File: config.mk
export PLATFORM = asap7
export DESIGN_NAME = keypad_scanner
export DESIGN_NICKNAME = d
export VERILOG_FILES = /design/src/rtl/keypad_scanner.sv
export SDC_FILE = /design/constraint.sdc
export NUM_CORES = 1
export LEC_CHECK = 0
export BUFFER_PORTS_ARGS = -buffer_cell BUFx2_ASAP7_75t_R
export CAP_MARGIN = 40
export CORE_MARGIN = 1.2
export CORE_UTILIZATION = 43
export CORNER = TC
export DETAILED_ROUTE_END_ITERATION = 10
export GPL_TIMING_DRIVEN = 0
export MAX_ROUTING_LAYER = M5
export SYNTH_ARGS = -nofsm -noshare
export SYNTH_HDL_FRONTEND = slang
export SYNTH_SLANG_ARGS = --single-unit
File: constraint.sdc
# times in ps, capacitances in fF
create_clock -name clk -period 337 [get_ports clk]
set_input_delay 33.7 -clock clk [delete_from_list [all_inputs] [get_ports clk]]
set_output_delay 33.7 -clock clk [all_outputs]
set_load 1 [all_outputs]
File: src/rtl/keypad_scanner.sv
// 4x4 matrix keypad scanner: one-hot-low column drive, synchronized and debounced rows,
// hex key code and a two-digit history for the seven-segment display path.
`timescale 1ns/1ps
module keypad_scanner #(
    parameter int SCAN_DIV     = 4096,
    parameter int DEBOUNCE_CNT = 65536
) (
    input  logic       clk,
    input  logic       reset,
    input  logic [3:0] rows,
    output logic [3:0] cols,
    output logic       key_valid,
    output logic [3:0] digit_new,
    output logic [3:0] digit_old
);
    localparam int DW = (SCAN_DIV > 1) ? $clog2(SCAN_DIV) : 1;
    localparam int CW = (DEBOUNCE_CNT > 1) ? $clog2(DEBOUNCE_CNT) : 1;
    localparam logic [DW-1:0] DWELL_LAST = DW'(SCAN_DIV - 1);
    localparam logic [CW-1:0] DB_LAST    = CW'(DEBOUNCE_CNT - 1);

    typedef enum logic [1:0] {SCAN, PRESS_DB, HELD, RELEASE_DB} state_t;

    state_t        state;
    logic [3:0]    sync1, rs;
    logic [1:0]    col, lrow, low_row;
    logic [DW-1:0] dwell;
    logic [CW-1:0] dbc;
    logic          row_hi;

    function automatic logic [3:0] key_code(input logic [1:0] r, input logic [1:0] c);
        logic [3:0] k;
        case ({r, c})
            4'h0: k = 4'h1;  4'h1: k = 4'h2;  4'h2: k = 4'h3;  4'h3: k = 4'hA;
            4'h4: k = 4'h4;  4'h5: k = 4'h5;  4'h6: k = 4'h6;  4'h7: k = 4'hB;
            4'h8: k = 4'h7;  4'h9: k = 4'h8;  4'hA: k = 4'h9;  4'hB: k = 4'hC;
            4'hC: k = 4'hE;  4'hD: k = 4'h0;  4'hE: k = 4'hF;  default: k = 4'hD;
        endcase
        return k;
    endfunction

    // Lowest-index closed row wins when several rows in the column are low.
    always_comb begin
        if (!rs[0])      low_row = 2'd0;
        else if (!rs[1]) low_row = 2'd1;
        else if (!rs[2]) low_row = 2'd2;
        else             low_row = 2'd3;
    end

    assign row_hi = rs[lrow];
    assign cols   = ~(4'b0001 << col);

    always_ff @(posedge clk or negedge reset) begin
        if (!reset) begin
            sync1     <= 4'hF;
            rs        <= 4'hF;
            state     <= SCAN;
            col       <= 2'd0;
            lrow      <= 2'd0;
            dwell     <= '0;
            dbc       <= '0;
            key_valid <= 1'b0;
            digit_new <= 4'h0;
            digit_old <= 4'h0;
        end else begin
            sync1     <= rows;
            rs        <= sync1;
            key_valid <= 1'b0;
            case (state)
                SCAN: begin
                    if (dwell == DWELL_LAST) begin
                        dwell <= '0;
                        if (rs != 4'hF) begin
                            lrow  <= low_row;
                            dbc   <= '0;
                            state <= PRESS_DB;
                        end else begin
                            col <= col + 2'd1;
                        end
                    end else begin
                        dwell <= dwell + DW'(1);
                    end
                end
                PRESS_DB: begin
                    if (row_hi) begin
                        dbc   <= '0;
                        col   <= col + 2'd1;
                        state <= SCAN;
                    end else if (dbc == DB_LAST) begin
                        key_valid <= 1'b1;
                        digit_old <= digit_new;
                        digit_new <= key_code(lrow, col);
                        dbc       <= '0;
                        state     <= HELD;
                    end else begin
                        dbc <= dbc + CW'(1);
                    end
                end
                HELD: begin
                    // Other rows are ignored here: no rollover, no second key.
                    if (row_hi) begin
                        dbc   <= '0;
                        state <= RELEASE_DB;
                    end
                end
                RELEASE_DB: begin
                    if (!row_hi) begin
                        dbc   <= '0;
                        state <= HELD;
                    end else if (dbc == DB_LAST) begin
                        dbc   <= '0;
                        dwell <= '0;
                        col   <= col + 2'd1;
                        state <= SCAN;
                    end else begin
                        dbc <= dbc + CW'(1);
                    end
                end
                default: state <= SCAN;
            endcase
        end
    end
endmodule

==> results of run 1 <==
[state kept, by name, summed over array words and instances, names as in the netlist]
name	count
state	2
rs	4
dwell	12
key_valid	1
col	2
sync1	4
digit_new	4
digit_old	4
dbc	16
lrow	2
[worst max-delay path: stages (launching register included)]
cell,delay (ps)
DFFASRHQNx1,75
OR5x1,53
OR5x1,53
OR4x1,49
BUFx3,24
OA31x2,28
OR4x2,46
AOI21x1,14
[cells in the mapped netlist, drive strengths merged, types with 2 or more instances]
master      n
AND2        7
AND3       20
AND4        7
AO21       34
AO22        2
AO221      10
AOI21       4
AOI211      2
BUF        15
DFFASRHQN  51
INV        59
NAND2      13
NOR2        9
OA21       15
OA211       6
OAI21       5
OR2        11
OR3        15
OR4         9
OR5         4
XNOR2       2
[layer usage]
layer  vias up  part of all wire (%)  GRT usage, %
M1        1223                     -             -
M5           0                   2.2          1.61
M7           -                     0             -
M6           0                     0             -
M4          16                   5.3          1.43
M2        1722                    42          14.9
M3          98                    50          12.5
[kinds of logic after synthesis]
family / synth area share (%)
simple gates: 21.6
xor+xnor: 0.766
other cells: 0.104
flops: 46.2
compound gates: 21.2
buf+inv: 10.2
[layout by cell type, fill, tap and decap left out, drive strengths merged, types with 5 or more instances in the layout]
| cell type | count |
|---|---|
| AND3 | 20 |
| OR3 | 15 |
| AO21 | 34 |
| DFFASRHQN | 51 |
| OR4 | 9 |
| INV | 59 |
| OA211 | 6 |
| AO221 | 10 |
| NAND2 | 13 |
| AND4 | 7 |
| AND2 | 7 |
| OR2 | 11 |
| NOR2 | 9 |
| OA21 | 15 |
| BUF | 82 |
| OAI21 | 5 |
| TIEHI | 51 |
[layout make-up]
cell class                 count  area share (%)
clock buffer                   8            1.36
timing repair buffer          61            10.3
tap                           70            3.88
buffer                        13            3.44
tie                           51            4.24
multi-input combinational    180            35.1
inverter                      59            4.99
sequential                    51            36.8
[metrics by stage]
step	setup TNS [ps]	utilization [%]
after detailed placement	-1013	51.6
after global placement	-1031	51.6
after global routing	-689	56.9
after CTS	-546	55.7
after floorplan	-329	-
final	-467	56.9
[power breakdown]
| group | internal, mW | switching [mW] |
|---|---|---|
| logic | 0.00361 | 0.00994 |
| clock network | 0.0334 | 0.0545 |
| registers | 0.107 | 0.000882 |
[what timing repair did]
| action | in CTS | in global routing |
|---|---|---|
| cloned | 4 | 0 |
| endpoints found under the hold margin | 4 | 4 |
| hold buffers | 8 | 4 |
| setup buffers | 21 | 7 |
| endpoints found under the setup margin | 38 | 40 |
| pin swaps | 20 | 8 |
| gates resized for setup | 12 | 11 |
[final timing paths]
check	endpoint	slack [ps]	cells after the start
max reg2reg	dwell[7]	-25	7
min in group clk	sync1[0]	19	4
min reg2reg	rs[3]	45	1
min	digit_old[1]	14	1
max	dwell[7]	-25	7
max in group asynchronous	sync1[3]	218	1
==> results.txt, run 1 <==
launch point of the worst reg-to-reg path -> dbc[6]
fill count -> 520
Via density -> 6.20
period utilization -> 107%
final instance area -> 52.6 sq um
fmax -> 2770 MHz
Mapped Cells -> 306
final wirelength -> 761 um
row count -> 35
maximum fanout along the worst path -> 4
M3 WL post-DR -> 383 um
antenna cells -> 0
Worst-path clk slew -> 44 ps
Async SR Flop Fraction -> 100%
HP Class -> in2async
Worst setup SP type -> flip-flop
drt wl/cell -> 1.54 um
Layout area overhead -> 25.5%
Worst EP arrival -> 400 ps
area leader, netlist -> DFFASRHQNx1
GR Overflow Total -> 0
CTS tree -> done
sequential area share after synthesis -> 46.2%
Synth warnings -> 1
max-slew violations -> 0
Multi-input gate area -> 18.4 sq um
post-layout minimum cycle time -> 362 ps
worst skew pair latency -> 57 ps
placed cell count -> 444
Yosys top cell area share -> 46.2%
CP Capture Type -> flip-flop
DP Worst Slack -> -57.5 ps
# IOs -> 19
GRT Util Overall -> 8.14%
Die W -> 12.3 um
Die Y -> 12.3 um
post-route insts no fill -> 493
WP data required -> 375 ps
CTS Root Cell -> BUFx2
routed wl M4 -> 40 um
CP startpoint -> dbc[6]
antenna viol nets, final -> 0
critical path type -> reg2reg
vias -> 3,059
violated checks -> setup timing
PD cells -> 3980 nW/um^2
dominant synthesized flop cell -> DFFASRHQNx1
Pre-Repair DR Iteration Count -> 4
Max Cap Viol -> 0
Design Power -> 0.209 mW
TritonCTS Buffers -> 5
Layout Skew -> 5.81 ps
share of cells above drive strength 1 -> 32.2%
FF+latch count, synth -> 51
DP Wirelength -> 507 um
Initial Util -> 45.4%
maximum buffer depth of the clock tree -> 2
Tightest Pin Transition -> 239 ps
Hold WS -> 14.2 ps
Seq. cell area -> 19.3 sq um
Synth area leaders -> DFFASRHQNx1 (46%), AO21x1 (7.1%), INVx1 (6.1%), AND3x1 (4.2%), OA21x2 (3.7%)
die area -> 151 sq um
outcome -> finished with violations
Unique masters post-synth -> 38
Core ar. -> 92.4 sq um
Detailed Route Iter0 Violations -> 29
Port Buffers -> 18
Avg Cell Area, Syn -> 0.137 sq um
mapped cell area -> 41.9 sq um
clk sinks -> 51
first-pass GRT wire length -> 1.26 mm
Max VDD drop -> 0.00156 V
GP Congestion -> 0.537
number of global-route vias before repair -> 2,797
dpl cell area -> 47.6 sq um
Fin. Hold Viols -> 0
Leak -> 49.6 nW
H-Tree Depth -> 2
largest net degree at the start of global routing -> 52
relative slew slack -> 25.4%
unrepaired setup endpoints after global routing -> yes
WL M2 -> 319 um
Final Setup Violations -> 34
Nets -> 428
fin worst setup slack -> -24.6 ps
DRC -> 0
Power figures use the tool's default switching activity.
==> run 2, diff against run 1 <==
- clock period: 337 -> 370 ps (I/O delays scaled with it)
==> run 2 against run 1 <==
Compared with the run above: the flow now finishes without violations; largest power group unchanged; design area decreased by 4.4%; critical path depth unchanged; highest routed layer unchanged; clock power is 5.9% lower; core utilization is 2.5 points lower; critical path type unchanged; critical endpoint unchanged.
==> results.txt, run 2 (synthesis gave the netlist of run 1 again) <==
final instance area -> 50.3 sq um (-4.4%)
Nets -> 412 (-3.7%)
first-pass GRT wire length -> 1.20 mm (-4.4%)
Via density -> 6.26 (+0.96%)
Max Cap Viol -> 0 (unchanged)
Leak -> 43.9 nW (-12%)
DP Wirelength -> 496 um (-2.1%)
Layout area overhead -> 20.0%
Max VDD drop -> 0.00163 V (+4.6%)
Final Setup Violations -> 0 (-100%)
period utilization -> 98.8% (-8.5 points)
Port Buffers -> 18 (unchanged)
max reg flops -> 16 (unchanged)
Largest regs -> dbc: 16 flops, dwell: 12 flops
GR Overflow Total -> 0 (unchanged)
antenna cells -> 0 (unchanged)
most common cell after layout, fill and taps aside -> INVx1
Fin. Hold Viols -> 0 (unchanged)
H-Tree Depth -> 2 (unchanged)
maximum buffer depth of the clock tree -> 2 (unchanged)
Layout Skew -> 6.07 ps (+0.264 ps)
Design Power -> 0.192 mW (-7.9%)
critical path type -> reg2reg
PD cells -> 3830 nW/um^2 (-3.8%)
post-route insts no fill -> 476 (-3.4%)
vias -> 2,982 (-2.5%)
placed cell count -> 444 (unchanged)
CP Capture Type -> flip-flop
# IOs -> 19 (unchanged)
max-slew violations -> 0 (unchanged)
outcome -> complete, no violations
drt wl/cell -> 1.50 um (-3.0%)
routed wl M4 -> 41 um (+2.5%)
Initial Util -> 45.4% (unchanged)
final wirelength -> 713 um (-6.3%)
highest metal used -> M5
WP data required -> 408 ps (+33 ps)
largest reg by FF count -> dbc
Die Y -> 12.3 um (unchanged)
antenna viol nets, final -> 0 (unchanged)
TritonCTS Buffers -> 5 (unchanged)
CTS Root Cell -> BUFx2
CTS tree -> done
maximum fanout along the worst path -> 5 (+1)
worst skew pair latency -> 57 ps (about the same)
Seq. cell area -> 19.3 sq um (unchanged)
clk sinks -> 51 (unchanged)
GRT Util Overall -> 7.81% (-0.33 points)
Core ar. -> 92.4 sq um (unchanged)
die area -> 151 sq um (unchanged)
dpl cell area -> 47.4 sq um (-0.40%)
Detailed Route Iter0 Violations -> 74 (+160%)
GP Congestion -> 0.540 (+0.50%)
Pre-Repair DR Iteration Count -> 2 (-2)
WL M2 -> 283 um (-11%)
commonest cells after routing, fill and taps aside -> INVx1 (58), DFFASRHQNx1 (51), TIEHIx1 (51), BUFx2 (38), AO21x1 (34)
unrepaired setup endpoints after global routing -> yes
post-layout minimum cycle time -> 366 ps (+3.95 ps)
Worst EP arrival -> 404 ps (+4 ps)
largest net degree at the start of global routing -> 52 (unchanged)
number of global-route vias before repair -> 2,759 (-1.4%)
Multi-input gate area -> 18.3 sq um (-0.95%)
DRC -> 0 (unchanged)
Die W -> 12.3 um (unchanged)
Worst setup SP type -> flip-flop
M3 WL post-DR -> 369 um (-3.7%)
Worst-path clk slew -> 43 ps (about the same)
relative slew slack -> 26.4% (+1.0 points)
Tightest Pin Transition -> 236 ps (-3.30 ps)
fmax -> 2740 MHz (-1.1%)
fill count -> 501 (-3.7%)
share of cells above drive strength 1 -> 29.1% (-3.1 points)
HP Class -> in2reg
row count -> 35 (unchanged)
run 2: final cells by class:
type | instances | share of cell area, %
flip-flops and latches | 51 | 38.4
multi-input cells | 180 | 36.3
repair buffers | 44 | 6.90
inverters | 59 | 5.16
tie cells | 51 | 4.44
well taps | 70 | 4.06
plain buffers | 14 | 3.22
clock buffers | 7 | 1.48
run 2: worst paths after layout:
kind	from	endpoint	slack (ps)	cells past startpoint
setup / recovery	dbc[3]	dwell[7]	4	7
hold / removal	rows[2]	sync1[2]	6	3
setup reg to reg	dbc[3]	dwell[7]	4	7
hold reg to reg	sync1[1]	rs[1]	45	1
max in group asynchronous	reset	rs[1]	257	1
min in group asynchronous	reset	dbc[13]	22	1
run 2: metrics by stage:
stage          utilization, %  setup slack (ps)  hold slack [ps]  TNS, ps
2_1_floorplan               -             -2.57             10.3    -2.57
3_3_place_gp             51.3             -24.6             42.5     -163
3_5_place_dp             51.3             -23.0             42.5     -146
4_1_cts                  54.2              1.51             3.78        0
5_1_grt                  54.4             -4.61            0.625    -11.5
6_report                 54.4              4.49             5.52        0
run 2: where the power goes:
group          leakage (nW)  switching [mW]  internal, mW
clock network         0.887          0.0485        0.0342
registers              7.68        0.000826        0.0972
logic                  35.3         0.00890       0.00275
total                  43.9          0.0582         0.134
run 2: critical path, stage by stage, from the launching register on:
cell,delay [ps]
DFFASRHQNx1,81
OR5x1,49
OR5x1,58
OR4x1,47
BUFx3,23
OA31x2,27
OR4x2,47
AOI21x1,14
run 2: repair_timing:
action | in CTS | in global routing
pin swaps | 7 | 3
endpoints found under the setup margin | 22 | 11
hold buffers | 8 | 0
resized for setup | 3 | 1
setup buffers | 14 | 4
endpoints found under the hold margin | 4 | 0
run 2: routing by layer:
layer | global-route usage, % | vias up
M4 | 1.54 | 15
M5 | 1.69 | 0
M3 | 12.8 | 96
M7 | - | -
M1 | - | 1190
M2 | 13.0 | 1681
M6 | - | 0
==> run 3, diff against run 2 <==
- CORE_ASPECT_RATIO: default -> 1.1
==> run 3 against run 2 <==
Compared with the run above: sequential power is essentially flat; count of clock-buffer cells in the layout is 2 lower; clock power is 13% lower; critical endpoint unchanged; global-route usage rose by 0.28 points; non-clock buffer count rose by 8; hold slack improved by 11 ps; maximum frequency is 1.2% higher; critical path depth stayed put; combinational power rose by 6%; via count shrank 1.1%.
==> results.txt, run 3 (synthesis gave the netlist of run 1 again) <==
outcome -> complete, no violations
routed wl M4 -> 39 um (-4.9%)
Final Setup Violations -> 0 (unchanged)
Detailed Route Iter0 Violations -> 63 (-15%)
first-pass GRT wire length -> 1.23 mm (+2.3%)
H-Tree Depth -> 2 (unchanged)
max incr delay on CP -> 71 ps (-9 ps)
Design Power -> 0.183 mW (-5.1%)
Pre-Repair DR Iteration Count -> 4 (+2)
WL M2 -> 287 um (+1.4%)
Die Y -> 12.8 um (+3.9%)
Via density -> 6.03 (-3.8%)
unrepaired setup endpoints after global routing -> no
CTS Root Cell -> BUFx2
Initial Util -> 44.9% (-0.47 points)
clock group share of total power -> 39.6% (-3.4 points)
max reg flops -> 16 (unchanged)
Leak -> 44.7 nW (+1.8%)
die area -> 151 sq um (about the same)
most used cell, CP -> OR5x1
worst skew pair latency -> 60 ps (+3 ps)
fmax -> 2770 MHz (+1.2%)
largest reg by FF count -> dbc
Layout Skew -> 6.99 ps (+0.919 ps)
commonest cells after routing, fill and taps aside -> INVx1 (58), DFFASRHQNx1 (51), TIEHIx1 (51), BUFx2 (42), AO21x1 (34)
net switching power -> 0.0645 mW (+11%)
fin worst setup slack -> 8.97 ps (+4.49 ps)
relative slew slack -> 27.0% (+0.63 points)
Port Buffers -> 18 (unchanged)
Critical Path, Cell by Cell -> OR5x1, OR5x1, OR4x1, BUFx3, OA31x2, OR4x2, AOI21x1
Largest regs -> dbc: 16 flops, dwell: 12 flops
Comb power frac -> 6.8% (+0.7 points)
antenna viol nets, final -> 0 (unchanged)
drt wl/cell -> 1.51 um (+0.89%)
number of global-route vias before repair -> 2,717 (-1.5%)
Tightest Pin Transition -> 234 ps (-2.01 ps)
Int Power -> 0.118 mW (-12%)
most common cell after layout, fill and taps aside -> INVx1
maximum fanout along the worst path -> 4 (-1)
PD cells -> 3590 nW/um^2 (-6.3%)
fill count -> 520 (+3.8%)
row count -> 37 (+5.7%)
Max stage delay cell, worst path -> DFFASRHQNx1
cell depth of the worst flop-to-flop path -> 7 (unchanged)
GRT Util Overall -> 8.09% (+0.28 points)
M3 WL post-DR -> 397 um (+7.6%)
Nets -> 420 (+1.9%)
Worst EP arrival -> 403 ps (about the same)
post-layout minimum cycle time -> 361 ps (-4.49 ps)
share of cells above drive strength 1 -> 30.8% (+1.8 points)
CP Capture Type -> flip-flop
CTS tree -> done
GR Overflow Total -> 0 (unchanged)
max-slew violations -> 0 (unchanged)
HP Class -> in2async
DP Wirelength -> 501 um (+0.97%)
GP Congestion -> 0.581 (+7.6%)
Worst-path clk slew -> 48 ps (+5 ps)
vias -> 2,948 (-1.1%)
period utilization -> 97.6% (-1.2 points)
Layout area overhead -> 21.5%
sw frac -> 35.3% (+5.1 points)
DRC -> 0 (unchanged)
Worst setup SP type -> flip-flop
Core ar. -> 93.3 sq um (+1.0%)
WP data required -> 412 ps (+3 ps)
final wirelength -> 739 um (+3.6%)
critical path type -> reg2reg
maximum buffer depth of the clock tree -> 2 (unchanged)
Max VDD drop -> 0.00117 V (-28%)
Seq. cell area -> 19.3 sq um (unchanged)
DP Worst Slack -> -26.1 ps (-3.13 ps)
# IOs -> 19 (unchanged)
TritonCTS Buffers -> 5 (unchanged)
Seq pwr share -> 53.6% (+2.7 points)
antenna cells -> 0 (unchanged)
clk sinks -> 51 (unchanged)
Multi-input gate area -> 18.3 sq um (about the same)
largest net degree at the start of global routing -> 52 (unchanged)
Max Cap Viol -> 0 (unchanged)
Die W -> 11.8 um (-3.7%)
Fin. Hold Viols -> 0 (unchanged)
==> run 3: power by group through the flow <==
stage	clock network (mW)	registers (mW)	logic (mW)
floorplan	0	0.102	0.00584
global placement	0	0.102	0.0102
global route	0.0789	0.0981	0.0135
finish	0.0722	0.0980	0.0124
detailed placement	0	0.102	0.0102
CTS	0.0749	0.0979	0.0123
==> run 3: critical path, delay by kind of cell, from the launching register on <==
| kind | cells | cell delay [ps] |
|---|---|---|
| buffers and inverters | 1 | 24 |
| DFF | 1 | 71 |
| AOI/OAI and AO/OA | 2 | 41 |
| and+or+nand+nor | 4 | 205 |
==> run 3: path summary, 6_finish.rpt <==
| check | startpoint | to | slack [ps] |
|---|---|---|---|
| min in group clk | rows[0] | sync1[0] | 19 |
| setup / recovery | dbc[7] | dwell[7] | 9 |
| max in group asynchronous | reset | sync1[3] | 258 |
| hold reg to reg | sync1[1] | rs[1] | 44 |
| hold / removal | reset | digit_old[2] | 16 |
| setup reg to reg | dbc[7] | dwell[7] | 9 |
==> run 3: metal layers <==
layer / share of wire, % / global-route usage [%] / vias to the layer above
M6: 0 / - / 0
M4: 5.3 / 1.82 / 13
M1: - / - / 1207
M3: 54 / 13.3 / 67
M7: 0 / - / -
M5: 2.0 / 1.54 / 0
M2: 39 / 13.4 / 1661
==> run 3: repair_timing <==
action,4_1_cts,5_1_grt
setup endpoints to repair,22,14
hold buffers,12,0
endpoints found under the hold margin,4,0
gates resized for setup,0,3
setup buffers,17,4
pin swaps,4,5
==> run 3: cell type report <==
type	instances	area share [%]
well taps	74	4.24
flip-flops and latches	51	38.0
clock buffers	5	0.716
repair buffers	51	7.90
tie cells	51	4.38
multi-input cells	180	35.9
plain buffers	15	3.35
inverters	59	5.10
clock inverters	3	0.458
==> run 3: through the flow <==
| stage | cell area, sq um | instances | hold slack [ps] | TNS (ps) | util [%] |
|---|---|---|---|---|---|
| 2_1_floorplan | 44.1 | 356 | 10.3 | -2.57 | - |
| 3_3_place_gp | 47.5 | 448 | 42.4 | -163 | 50.9 |
| 3_5_place_dp | 47.5 | 448 | 42.5 | -181 | 50.9 |
| 4_1_cts | 50.5 | 485 | 16.3 | 0 | 54.1 |
| 5_1_grt | 50.9 | 489 | 13.2 | 0 | 54.6 |
| 6_report | 50.9 | 489 | 16.2 | 0 | 54.6 |
